$ cat config.mk
export PLATFORM = asap7
export DESIGN_NAME = pkt_capture
export DESIGN_NICKNAME = d
export VERILOG_FILES = /design/src/rtl/pkt_capture.sv
export SDC_FILE = /design/constraint.sdc
export NUM_CORES = 1
export LEC_CHECK = 0
export BUFFER_PORTS_ARGS = -buffer_cell BUFx2_ASAP7_75t_R
export CAP_MARGIN = 30
export CORE_UTILIZATION = 57
export CORNER = BC
export DETAILED_ROUTE_END_ITERATION = 16
export PLACE_DENSITY = 0.79
export SLEW_MARGIN = 30
export SYNTH_ARGS = -nofsm -noshare
export SYNTH_HDL_FRONTEND = slang
export SYNTH_SLANG_ARGS = --single-unit
$ cat constraint.sdc
# times in ps, capacitances in fF
create_clock -name clk -period 830 [get_ports clk]
set_input_delay 41.5 -clock clk [delete_from_list [all_inputs] [get_ports clk]]
set_output_delay 41.5 -clock clk [all_outputs]
set_load 3 [all_outputs]
$ cat src/rtl/pkt_capture.sv
// Capture-path ingress: stores Avalon-ST packets store-and-forward into the word FIFO,
// pads runts, allocates ring-buffer slots and issues one descriptor per packet.
module pkt_capture #(
    parameter int unsigned MAX_PKT_BYTES = 1520,
    parameter int unsigned MIN_PKT_BYTES = 64,
    parameter logic [31:0] BUF_BASE      = 32'h0000_0000,
    parameter logic [31:0] BUF_SIZE      = 32'h0010_0000
) (
    input  logic        clk,
    input  logic        reset,
    input  logic        capture_en,
    input  logic [31:0] st_data,
    input  logic        st_valid,
    input  logic        st_sop,
    input  logic        st_eop,
    input  logic [1:0]  st_empty,
    output logic        st_ready,
    output logic [31:0] fifo_in,
    output logic        wr_to_fifo,
    input  logic        full,
    output logic        wr_ctrl,
    input  logic        wr_ctrl_rdy,
    output logic [31:0] control,
    output logic [31:0] pkt_begin,
    output logic [31:0] pkt_end,
    output logic [31:0] write_address,
    output logic [15:0] pkt_count,
    output logic [15:0] drop_count
);

    typedef enum logic [2:0] {
        StIdle, StCapture, StDiscard, StPad, StIssue, StWaitRdy
    } state_t;

    state_t      state;
    logic [15:0] len;
    logic [15:0] stored;
    logic [31:0] offset;
    logic        truncated;
    logic        padded;
    logic        outstanding;
    logic        in_drop;

    logic        accept;
    logic        sop_beat;
    logic        cap_beat;
    logic        rdy_hit;
    logic        fits;
    logic [2:0]  beat_bytes;
    logic [15:0] len_base;
    logic [15:0] stored_base;
    logic [16:0] len_sum;
    logic [15:0] len_next;
    logic [15:0] stored_next;
    logic [32:0] slot_end;
    logic [31:0] slot_begin;

    function automatic logic [15:0] sat_inc(input logic [15:0] v);
        return (v == 16'hFFFF) ? v : v + 16'd1;
    endfunction

    always_comb begin
        st_ready = 1'b0;
        if (!reset) begin
            case (state)
                StCapture, StPad: st_ready = !full;
                StIssue:          st_ready = 1'b0;
                default:          st_ready = 1'b1;
            endcase
        end
    end

    assign accept   = st_valid && st_ready;
    assign sop_beat = accept && st_sop;
    // A capture beat is any beat in CAPTURE, or an enabled sop arriving in IDLE.
    assign cap_beat = accept && ((state == StCapture) ||
                                 (state == StIdle && st_sop && capture_en));

    assign beat_bytes  = st_eop ? (3'd4 - {1'b0, st_empty}) : 3'd4;
    assign len_base    = (state == StCapture) ? len : 16'd0;
    assign stored_base = (state == StCapture) ? stored : 16'd0;
    assign len_sum     = {1'b0, len_base} + {14'd0, beat_bytes};
    assign len_next    = len_sum[16] ? 16'hFFFF : len_sum[15:0];
    assign fits        = (32'(stored_base) + 32'd4) <= MAX_PKT_BYTES;
    assign stored_next = fits ? (stored_base + 16'd4) : stored_base;

    // Wrap to the ring start rather than straddle its end.
    assign slot_end   = {1'b0, offset} + {17'd0, stored};
    assign slot_begin = (slot_end > {1'b0, BUF_SIZE}) ? 32'd0 : offset;

    assign rdy_hit = wr_ctrl_rdy && outstanding && (state == StWaitRdy || state == StDiscard);

    always_ff @(posedge clk or posedge reset) begin
        if (reset) begin
            state         <= StIdle;
            len           <= 16'd0;
            stored        <= 16'd0;
            offset        <= 32'd0;
            truncated     <= 1'b0;
            padded        <= 1'b0;
            outstanding   <= 1'b0;
            in_drop       <= 1'b0;
            fifo_in       <= 32'd0;
            wr_to_fifo    <= 1'b0;
            wr_ctrl       <= 1'b0;
            control       <= 32'd0;
            pkt_begin     <= 32'd0;
            pkt_end       <= 32'd0;
            write_address <= BUF_BASE;
            pkt_count     <= 16'd0;
            drop_count    <= 16'd0;
        end else begin
            wr_to_fifo <= 1'b0;
            wr_ctrl    <= 1'b0;

            if (rdy_hit) begin
                offset      <= pkt_end;
                outstanding <= 1'b0;
            end

            if (cap_beat) begin
                len       <= len_next;
                stored    <= stored_next;
                truncated <= (state == StCapture && truncated) || !fits;
                padded    <= st_eop && (32'(stored_next) < MIN_PKT_BYTES);
                if (fits) begin
                    wr_to_fifo <= 1'b1;
                    fifo_in    <= st_data;
                end
                state <= st_eop ? StPad : StCapture;
            end

            case (state)
                StIdle: begin
                    if (sop_beat && !capture_en) begin
                        drop_count <= sat_inc(drop_count);
                        if (!st_eop) state <= StDiscard;
                    end
                end
                StDiscard: begin
                    if (accept && st_eop) begin
                        state <= (outstanding && !rdy_hit) ? StWaitRdy : StIdle;
                    end
                end
                StPad: begin
                    // A packet starting while the previous one finishes is dropped.
                    if (sop_beat) begin
                        drop_count <= sat_inc(drop_count);
                        in_drop    <= !st_eop;
                    end else if (accept && st_eop) begin
                        in_drop <= 1'b0;
                    end
                    if (32'(stored) < MIN_PKT_BYTES) begin
                        if (!full) begin
                            wr_to_fifo <= 1'b1;
                            fifo_in    <= 32'd0;
                            stored     <= stored + 16'd4;
                        end
                    end else begin
                        state         <= StIssue;
                        wr_ctrl       <= 1'b1;
                        pkt_count     <= sat_inc(pkt_count);
                        outstanding   <= 1'b1;
                        control       <= {14'd0, padded, truncated, len};
                        pkt_begin     <= slot_begin;
                        pkt_end       <= slot_begin + {16'd0, stored};
                        write_address <= BUF_BASE + slot_begin;
                    end
                end
                StIssue: begin
                    state   <= in_drop ? StDiscard : StWaitRdy;
                    in_drop <= 1'b0;
                end
                StWaitRdy: begin
                    if (sop_beat) drop_count <= sat_inc(drop_count);
                    if (sop_beat && !st_eop) begin
                        state <= StDiscard;
                    end else if (rdy_hit) begin
                        state <= StIdle;
                    end
                end
                default: ;
            endcase
        end
    end

endmodule

==> results of run 1 <==
-- per-layer routing --
layer / routed length [um] / vias up / track usage [%]
M2: 1280 / 7073 / 26.7
M4: 392 / 173 / 2.72
M6: 0 / 0 / 0
M7: 0 / - / 0
M1: - / 4733 / -
M5: 147 / 0 / 3.16
M3: 1870 / 938 / 23.6
-- path summary, 6_finish.rpt --
check | start | slack, ps | end
worst max-delay path | stored[7]$_DFFE_PP0P_ | 248 | pkt_end[18]$_DFFE_PP0P_
worst min-delay path | st_empty[0] | 9 | len[0]$_DFFE_PP0P_
worst max register to register | stored[7]$_DFFE_PP0P_ | 248 | pkt_end[18]$_DFFE_PP0P_
worst min register to register | write_address[6]$_DFFE_PP0P_ | 38 | write_address[6]$_DFFE_PP0P_
max in group asynchronous | reset | 708 | pkt_end[11]$_DFFE_PP0P_
min in group asynchronous | reset | 13 | fifo_in[23]$_DFF_PP0_
-- cells in the final DEF, fill, tap and decap left out, drive strengths merged, types with 3 or more instances in the layout --
master / instances
BUF: 218
OA22: 3
AOI21: 15
INV: 190
AND2: 54
TIELO: 47
AOI22: 12
AO221: 6
AO21: 66
OA31: 4
AOI211: 5
AOI221: 5
OR5: 9
TIEHI: 186
XOR2: 21
OAI21: 45
NOR2: 44
AND3: 32
MAJ: 4
OAI22: 10
OR3: 104
NAND2: 71
OA211: 53
AO22: 3
OR4: 20
AND4: 25
XNOR2: 56
NAND3: 4
OR2: 38
OA21: 69
DFFASRHQN: 186
AND5: 8
AO32: 10
-- layout make-up --
cell class                      count  area (um^2)  area share, %
Clock inverter                     11         1.46          0.730
Multi-Input combinational cell    804         87.1           43.6
Tie cell                          233         10.2           5.11
Timing Repair Buffer              197         14.7           7.38
Clock buffer                       21         3.92           1.96
Tap cell                          128         3.73           1.87
Inverter                          181         7.98           4.00
Sequential cell                   186         70.5           35.3
-- registers in the layout (all words and copies together), names as in the netlist --
| signal | flops |
|---|---|
| offset | 21 |
| stored | 16 |
| wr_ctrl | 1 |
| pkt_end | 21 |
| state | 3 |
| outstanding | 1 |
| padded | 1 |
| len | 16 |
| fifo_in | 32 |
| drop_count | 16 |
| write_address | 21 |
| truncated | 1 |
| pkt_count | 16 |
| wr_to_fifo | 1 |
| control | 18 |
| in_drop | 1 |
-- worst reg2reg max path: cells and delay by family (launching register included) --
kind / cells / stage delay, ps
DFF: 1 / 82
buffers and inverters: 1 / 58
and+or+nand+nor: 7 / 194
AOI/OAI and AO/OA: 6 / 188
xor gates and xnor gates: 1 / 55
-- cells by family after synthesis --
| kind of cell | count (synthesis) | synth area share [%] |
|---|---|---|
| flops | 186 | 39.9 |
| buf+inv | 334 | 10.9 |
| compound gates | 310 | 20.2 |
| other cells | 2 | 0.0494 |
| xor+xnor | 77 | 7.01 |
| simple gates | 411 | 21.4 |
| fa+ha+maj | 6 | 0.527 |
-- per-stage QoR --
stage | total power, uW | util [%] | instance area (um^2) | worst slack (ps) | cells
global placement | 1990 | 63.9 | 194 | 273 | 1726
finish | 2270 | 65.8 | 200 | 248 | 1761
global route | 2350 | 65.8 | 200 | 236 | 1761
CTS | 2270 | 65.7 | 199 | 260 | 1760
floorplan | 1830 | - | 187 | 57.5 | 1557
detailed placement | 2000 | 63.9 | 194 | 264 | 1726
-- where the power goes --
| group | switching (uW) | total [uW] | internal (uW) |
|---|---|---|---|
| Combinational | 677 | 1320 | 647 |
| Clock | 135 | 274 | 139 |
| Sequential | 167 | 675 | 509 |
==> metrics.md, run 1 <==
| Metric | Value |
|---|---|
| Vias in the first global route | 11500 |
| Die area | 385 um^2 |
| Clock Latency Late Sink | 66 ps |
| Die W | 19.6 um |
| # resized after CTS | 0 |
| GRT Util Overall | 11.5% |
| Via/cell ratio | 7.34 |
| VDD IR max | 3550 uV |
| Max Freq | 1720 MHz |
| HP Class | in -> reg |
| Unrepaired setup endpoints after global routing | no |
| Share of the clock period used by the worst path | 70.1% |
| #FFs+latches synth | 186 |
| Crit-path leading delay family | compound AO/OA/AOI/OAI gates |
| Crit path kind | reg -> reg |
| DR vias | 12900 |
| Buffers on Ports | 189 |
| Cell Rows | 64 |
| Share of layout cells above drive strength 1 | 33.1% |
| Max Root-Sink Buffers | 2 |
| H-tree levels | 4 |
| Yosys cell types | 46 |
| Avg Cell Area, Syn | 0.133 um^2 |
| Area contributors post-synth | DFFASRHQNx1 (40%), BUFx2 (6.0%), OR3x1 (5.1%), XNOR2x2 (4.8%), INVx1 (4.5%) |
| Total negative setup slack | 0 ps |
| Clk root buf | BUFx4 |
| CP bufs+invs | 1 |
| Antenna-violating nets left | 0 |
| Required @ worst endpoint | 889 ps |
| Layout Skew | 5.25 ps |
| Hold_ws | 8.93 ps |
| Post-CTS Setup Repair Bufs | 0 |
| Core Area | 303 um^2 |
| FILL cells | 1740 |
| Detailed placement HPWL | 2710 um |
| CTS Hold Buffers Added | 2 |
| Measured slew at the worst slew-check pin | 205 ps |
| Synth area leader | DFFASRHQNx1 |
| CP Launch Type | flop |
| Max-Cap Viols | 0 |
| Starting Density | 58.3% |
| DIE HEIGHT | 19.6 um |
| Post-route minimum period | 582 ps |
| Post-synthesis cell area | 177 um^2 |
| DRT iter0 DRCs | 342 |
| Main synth FF type | DFFASRHQNx1 |
| CP max stage delay | 82 ps |
| Layout Nets | 1664 |
| WL final | 3680 um |
| Final Hold Viols | 0 |
| Critical-path top delay cell | DFFASRHQNx1 |
| Async SR Flop Fraction | 100% |
| Hold Crit Depth | 5 |
| Endpoints failing setup | 0 |
| CTS Sinks | 186 |
| Max-slew violations | 0 |
| CP endpoint kind | flop |
| Slew Limit Headroom | 36.0% |
| Diode count | 0 |
| First-pass GRT wire length | 5800 um |
| Worst Path Max Fanout | 24 |
| Boundary pin count | 237 |
| Pwr Density | 11400 nW/um^2 |
| Pin count of the biggest net entering global routing | 99 |
| Synthesis-to-finish area growth | 12.8% |
| Clock transition at the registers of the reported paths | 16 ps |
| Reg2reg path depth | 15 |
| Crit path DAT | 641 ps |
| Gpl congestion | 0.602 |
| Avg WL per Cell | 2.09 um |
| CTS tree | done |
| Status | finished clean |
| Post-Syn Instances | 1326 |
| Cell count along the critical path | 15 |
| Num CTS Buffers | 17 |
| Post-synth top area share | 39.9% |
| Count leader, synth | DFFASRHQNx1 |
| DRC violation count after routing | 0 |
| Yosys warnings | 1 |
| Static leakage | 0.105 uW |
| Post-synth top cells | DFFASRHQNx1 (186), INVx1 (180), BUFx2 (145) |
| Remaining Overflow, GRT | 0 |
| CP Cell Sequence | XOR2x2 -> NAND2x1 -> OA21x2 -> NAND3x1 -> AND5x1 -> AND5x2 -> AND4x2 -> OAI21x1 -> BUFx3 -> NOR2x1 -> AO221x1 -> OA31x2 -> AOI22x1 -> OR5x1 -> OA211x2 |
| Post-synthesis sequential area ratio | 39.9% |
| First-pass detailed-route iteration total | 4 |
No activity file was read; power rests on OpenSTA's default activity.
==> inputs of run 2 (changes only) <==
- CORE_UTILIZATION: 57 -> 52
- PLACE_DENSITY: 0.79 -> 0.76
- clock period: 830 -> 520 ps (I/O delays scaled with it)
==> run 2 against run 1 <==
  * Sequential cell count unchanged
  * Die area rose by 8.6%
  * Total power increased by 62%
  * Clock skew barely moved
  * Largest power group unchanged
  * Critical endpoint unchanged
  * Cell count up 4.1%
  * Non-clock buffer count grew 65
  * Wire length is 3.7% higher
  * Register-to-register slack got worse by 230 ps
  * Count of clock-buffer cells in the layout is 1 lower
  * Hold slack worse by 6.4 ps
  * Critical path type unchanged
  * Utilization is 5.0 points lower
  * Combinational power increased by 69%
==> metrics.md, run 2 (synthesized netlist as in run 1, its figures left out) <==
| Metric | Value |
|---|---|
| Status | finished clean |
| Commonest non-fill, non-tap cell in the layout | BUFx2 |
| Diode count | 0 |
| Core Util, Final | 60.8% |
| Die area | 418 um^2 |
| DIE HEIGHT | 20.4 um |
| Cell Rows | 68 |
| Layout Nets | 1729 |
| Buffers on Ports | 189 |
| CTS Sinks | 186 |
| Endpoints failing setup | 0 |
| Clock transition at the registers of the reported paths | 15 ps |
| Unrepaired setup endpoints after global routing | no |
| Clock Latency Late Sink | 67 ps |
| Worst Path Max Fanout | 9 |
| Area occupied by multi-input gates | 87.0 um^2 |
| FF-to-FF End | pkt_end[18]$_DFFE_PP0P_ |
| Clk root buf | BUFx4 |
| Via/cell ratio | 7.20 |
| Num CTS Buffers | 17 |
| GRT Util Overall | 11.1% |
| DR vias | 13200 |
| Max Root-Sink Buffers | 2 |
| Crit path DAT | 559 ps |
| Detailed placement HPWL | 2800 um |
| Crit path kind | reg -> reg |
| Die W | 20.4 um |
| Core Area | 338 um^2 |
| HP Class | in -> reg |
| Share of layout cells above drive strength 1 | 35.6% |
| # resized after CTS | 0 |
| FILL cells | 1808 |
| Max FFs per register | 32 |
| Hold Crit Depth | 3 |
| HP Start | wr_ctrl_rdy |
| Share of the clock period used by the worst path | 95.9% |
| Slew Limit Headroom | 41.9% |
| Final Hold Viols | 0 |
| Avg WL per Cell | 2.08 um |
| Starting Density | 52.3% |
| CTS tree | done |
| H-tree levels | 4 |
| Required @ worst endpoint | 581 ps |
| Layout Skew | 5.25 ps |
| First-pass detailed-route iteration total | 4 |
| Max-slew violations | 0 |
| Max Freq | 2010 MHz |
| Vias in the first global route | 12300 |
| First-pass GRT wire length | 6060 um |
| CP Launch Type | flop |
| Pwr Density | 18000 nW/um^2 |
| WL final | 3820 um |
| Reg2reg path depth | 15 |
| CP endpoint kind | flop |
| Register area | 70.5 um^2 |
| Most frequent cells in the layout | BUFx2 (230), DFFASRHQNx1 (186), TIEHIx1 (186), INVx1 (178), OR3x1 (104) |
| Worst Hold End | outstanding$_DFF_PP0_ |
| Biggest register | fifo_in |
| VDD IR max | 4990 uV |
| Synthesis-to-finish area growth | 16.1% |
| Reg2Reg Launch Point | stored[0]$_DFFE_PP0P_ |
| Boundary pin count | 237 |
| DRC violation count after routing | 0 |
| Post-route minimum period | 499 ps |
| DRT iter0 DRCs | 263 |
| Pin count of the biggest net entering global routing | 119 |
| Remaining Overflow, GRT | 0 |
| Measured slew at the worst slew-check pin | 186 ps |
| Gpl congestion | 0.628 |
| Static leakage | 0.109 uW |
| Total negative setup slack | 0 ps |
| Antenna-violating nets left | 0 |
| Worst R2R Setup Slack | 21 ps |
| Max-Cap Viols | 0 |
## run 2: timing repair
action | in CTS | in global routing
hold buffers | 40 | 0
endpoints found under the hold margin | 48 | 0
setup buffers | 0 | 0
## run 2: routing by layer
metal	wire length, um	share of wire (%)	track usage, %	up-vias
M5	139	3.6	2.93	0
M1	-	-	-	4864
M7	0	0	0	-
M2	1370	36	25.2	7312
M6	0	0	0	0
M4	382	10	3.11	157
M3	1930	50	23.2	872
## run 2: final cells by class
type | instances | share of cell area (%)
Clock inverter | 12 | 1.09
Inverter | 181 | 3.89
Tie cell | 233 | 4.96
Timing Repair Buffer | 262 | 9.59
Tap cell | 136 | 1.93
Sequential cell | 186 | 34.3
Multi-Input combinational cell | 804 | 42.4
Clock buffer | 20 | 1.87
## run 2: report_power, final
part / switching (uW) / internal [uW] / leakage [uW]
Clock: 226 / 224 / 0.00462
Sequential: 202 / 812 / 0.0215
Combinational: 1160 / 1070 / 0.0826
Total: 1590 / 2100 / 0.109
## run 2: through the flow
| step | worst slack (ps) | hold slack (ps) | power, uW | instances | cell area [um^2] |
|---|---|---|---|---|---|
| 4_1_cts | 23.9 | 0.460 | 3690 | 1834 | 205 |
| 3_5_place_dp | 26.8 | 37.8 | 3240 | 1762 | 196 |
| 6_report | 21.4 | 2.50 | 3690 | 1834 | 205 |
| 2_1_floorplan | 25.7 | 36.9 | 2910 | 1557 | 187 |
| 5_1_grt | 5.69 | 1.15 | 3810 | 1834 | 205 |
| 3_3_place_gp | 34.8 | 37.7 | 3220 | 1762 | 196 |
## run 2: worst max-delay path by stage
stage / depth (start not counted) / endpoint / start / slack (ps)
after floorplan: 21 / len[10]$_DFFE_PP0P_ / state[1]$_DFF_PP0_ / 26
after global placement: 15 / pkt_end[18]$_DFFE_PP0P_ / stored[0]$_DFFE_PP0P_ / 35
after detailed placement: 15 / pkt_end[18]$_DFFE_PP0P_ / stored[0]$_DFFE_PP0P_ / 27
after CTS: 15 / pkt_end[18]$_DFFE_PP0P_ / stored[0]$_DFFE_PP0P_ / 24
after global routing: 15 / pkt_end[18]$_DFFE_PP0P_ / stored[0]$_DFFE_PP0P_ / 6
final: 15 / pkt_end[18]$_DFFE_PP0P_ / stored[0]$_DFFE_PP0P_ / 21
## run 2: worst max-delay path: stages (launching register included)
cell and delay, ps:
DFFASRHQNx1 67, OR3x1 34, AOI221x1 34, AO22x2 34
XNOR2x1 19, AND5x2 30, AND5x2 31, AND4x2 34
OAI21x1 28, BUFx3 31, NOR2x1 13, XNOR2x2 29
OAI21x1 11, AOI22x1 25, OR5x1 37, OA211x2 28
==> inputs of run 3 (changes only) <==
- BUFFER_PORTS_ARGS: -buffer_cell BUFx2_ASAP7_75t_R -> not set
- CORE_UTILIZATION: 52 -> 58
- DONT_BUFFER_PORTS: not set -> 1
- RECOVER_POWER: not set -> 25
==> run 3 against run 2 <==
  * Setup slack improved by 12 ps
  * Wire length decreased by 2.5%
  * Sequential share of layout area increased by 2.0 points
  * Clock power decreased by 2%
  * Sequential cell count unchanged
  * Via count decreased by 3.4%
  * Critical path depth unchanged
  * Utilization increased by 3.9 points
  * Register-to-register slack improved by 12 ps
  * First-iteration DRC count increased by 21%
  * Non-clock buffer count decreased by 141
  * Count of clock-buffer cells in the layout increased by 1
  * Critical path type unchanged
==> metrics.md, run 3 (synthesized netlist as in run 1, its figures left out) <==
| Metric | Value |
|---|---|
| Layout Skew | 4.64 ps |
| Routed wl M4 | 412 um |
| Critical Path Start | offset[1]$_DFFE_PP0P_ |
| CP endpoint kind | flop |
| Hold_ws | 3.03 ps |
| Pin count of the biggest net entering global routing | 60 |
| DRC violation count after routing | 0 |
| CP Cell Sequence | OR3x1 -> AOI221x1 -> AO22x2 -> XNOR2x1 -> AND5x2 -> AND5x2 -> AND4x2 -> OAI21x1 -> BUFx3 -> OR2x2 -> AOI21x1 -> AO21x1 -> AO32x1 -> XOR2x2 -> AO21x1 |
| Biggest register | fifo_in |
| Post-route minimum period | 486 ps |
| Max-slew violations | 0 |
| Pwr Density | 18100 nW/um^2 |
| Measured slew at the worst slew-check pin | 217 ps |
| Max Root-Sink Buffers | 2 |
| Num CTS Buffers | 17 |
| Cell Rows | 64 |
| Reg2reg path depth | 15 |
| Crit path DAT | 535 ps |
| Slew Limit Headroom | 32.2% |
| Total negative setup slack | 0 ps |
| CTS Hold Buffers Added | 83 |
| Antenna-violating nets left | 0 |
| Dpl cells | 1569 |
| Max Freq | 2060 MHz |
| Post-route cell area | 194 um^2 |
| Clock transition at the registers of the reported paths | 15 ps |
| Static leakage | 0.103 uW |
| CP max stage delay | 57 ps |
| First-pass GRT wire length | 5810 um |
| Avg WL per Cell | 2.21 um |
| Worst R2R Setup Slack | 34 ps |
| CP Capture Point | pkt_end[13]$_DFFE_PP0P_ |
| VDD IR max | 4940 uV |
| Critical-path top delay cell | DFFASRHQNx1 |
| Detailed placement HPWL | 2710 um |
| Via/cell ratio | 7.57 |
| Status | finished clean |
| Endpoints failing setup | 0 |
| DRT iter0 DRCs | 317 |
| Max FFs per register | 32 |
| GRT Util Overall | 11.7% |
| Boundary pin count | 237 |
| Share of the clock period used by the worst path | 93.5% |
| Clock Latency Late Sink | 65 ps |
| Die W | 19.5 um |
| Post-CTS Setup Repair Bufs | 0 |
| Cell count along the critical path | 15 |
| Synthesis-to-finish area growth | 9.77% |
| Crit path kind | reg -> reg |
| Vias in the first global route | 11400 |
| M3 WL post-DR | 1870 um |
| Remaining Overflow, GRT | 0 |
| H-tree levels | 4 |
| Clk root buf | BUFx4 |
| Final Hold Viols | 0 |
| FF-to-FF End | pkt_end[13]$_DFFE_PP0P_ |
| CTS Sinks | 186 |
| # resized after CTS | 0 |
| Required @ worst endpoint | 569 ps |
| DR vias | 12800 |
| First-pass detailed-route iteration total | 4 |
| CP bufs+invs | 1 |
| Layout Nets | 1588 |
| Worst Path Max Fanout | 31 |
| Starting Density | 58.9% |
| DIE HEIGHT | 19.5 um |
| WL final | 3720 um |
| Unrepaired setup endpoints after global routing | no |
| HP Class | in -> reg |
| Gpl congestion | 0.631 |
| Non-Filler Instances | 1685 |
| Placed Area | 183 um^2 |
| Share of layout cells above drive strength 1 | 29.7% |
| Diode count | 0 |
| CP Launch Type | flop |
| Most frequent cells in the layout | DFFASRHQNx1 (186), TIEHIx1 (186), INVx1 (179), OR3x1 (104), BUFx2 (88) |
| Die area | 379 um^2 |
| Core Area | 300 um^2 |
| Crit-path leading delay family | compound AO/OA/AOI/OAI gates |
| Max-Cap Viols | 0 |
| CTS tree | done |
| Wire length on M2 | 1300 um |
| Buffers on Ports | 0 |
| Reg2Reg Launch Point | offset[1]$_DFFE_PP0P_ |
## run 3: tightest hold or removal path: cells and delay by family
family / cells / cell delay, ps
AO/OA/AOI/OAI: 2 / 25
buffers and inverters: 2 / 18
adder cells (fa/ha/maj): 1 / 11
## run 3: layer usage
metal | vias to the layer above | share of wire [%] | GRT usage (%)
M2 | 6946 | 35 | 26.7
M5 | 0 | 3.8 | 2.95
M3 | 1028 | 50 | 24.4
M1 | 4582 | - | -
M4 | 199 | 11 | 3.18
M6 | 0 | 0 | 0
M7 | - | 0 | 0
## run 3: area by class of cell
| type | instances | area [um^2] |
|---|---|---|
| Fill cell | 1557 | 106 |
| Inverter | 181 | 7.95 |
| Sequential cell | 186 | 70.5 |
| Clock inverter | 11 | 1.44 |
| Multi-Input combinational cell | 804 | 87.0 |
| Tap cell | 128 | 3.73 |
| Tie cell | 233 | 10.2 |
| Timing Repair Buffer | 121 | 9.37 |
| Clock buffer | 21 | 3.97 |
## run 3: where the power goes
part / switching [uW] / internal, uW
Clock: 215 / 224
Combinational: 1130 / 942
Sequential: 199 / 812
Total: 1540 / 1980
## run 3: how the worst min path moves through the flow
| stage | start | to | slack (ps) | depth (start not counted) |
|---|---|---|---|---|
| after CTS | reset | pkt_end[0]$_DFFE_PP0P_ | 0.4 | 4 |
| after global placement | reset | pkt_end[0]$_DFFE_PP0P_ | 22 | 1 |
| after detailed placement | reset | pkt_end[0]$_DFFE_PP0P_ | 21 | 1 |
| final | st_empty[1] | len[2]$_DFFE_PP0P_ | 3 | 5 |
| after global routing | st_empty[1] | len[1]$_DFFE_PP0P_ | 0.7 | 5 |
| after floorplan | write_address[10]$_DFFE_PP0P_ | write_address[10]$_DFFE_PP0P_ | 37 | 1 |
## run 3: stage by stage
stage	power [uW]	setup slack [ps]	utilization (%)
floorplan	2910	25.7	-
global placement	3040	48.4	60.8
detailed placement	3060	41.3	60.8
CTS	3520	36.0	64.6
global route	3630	22.5	64.6
finish	3520	33.8	64.6
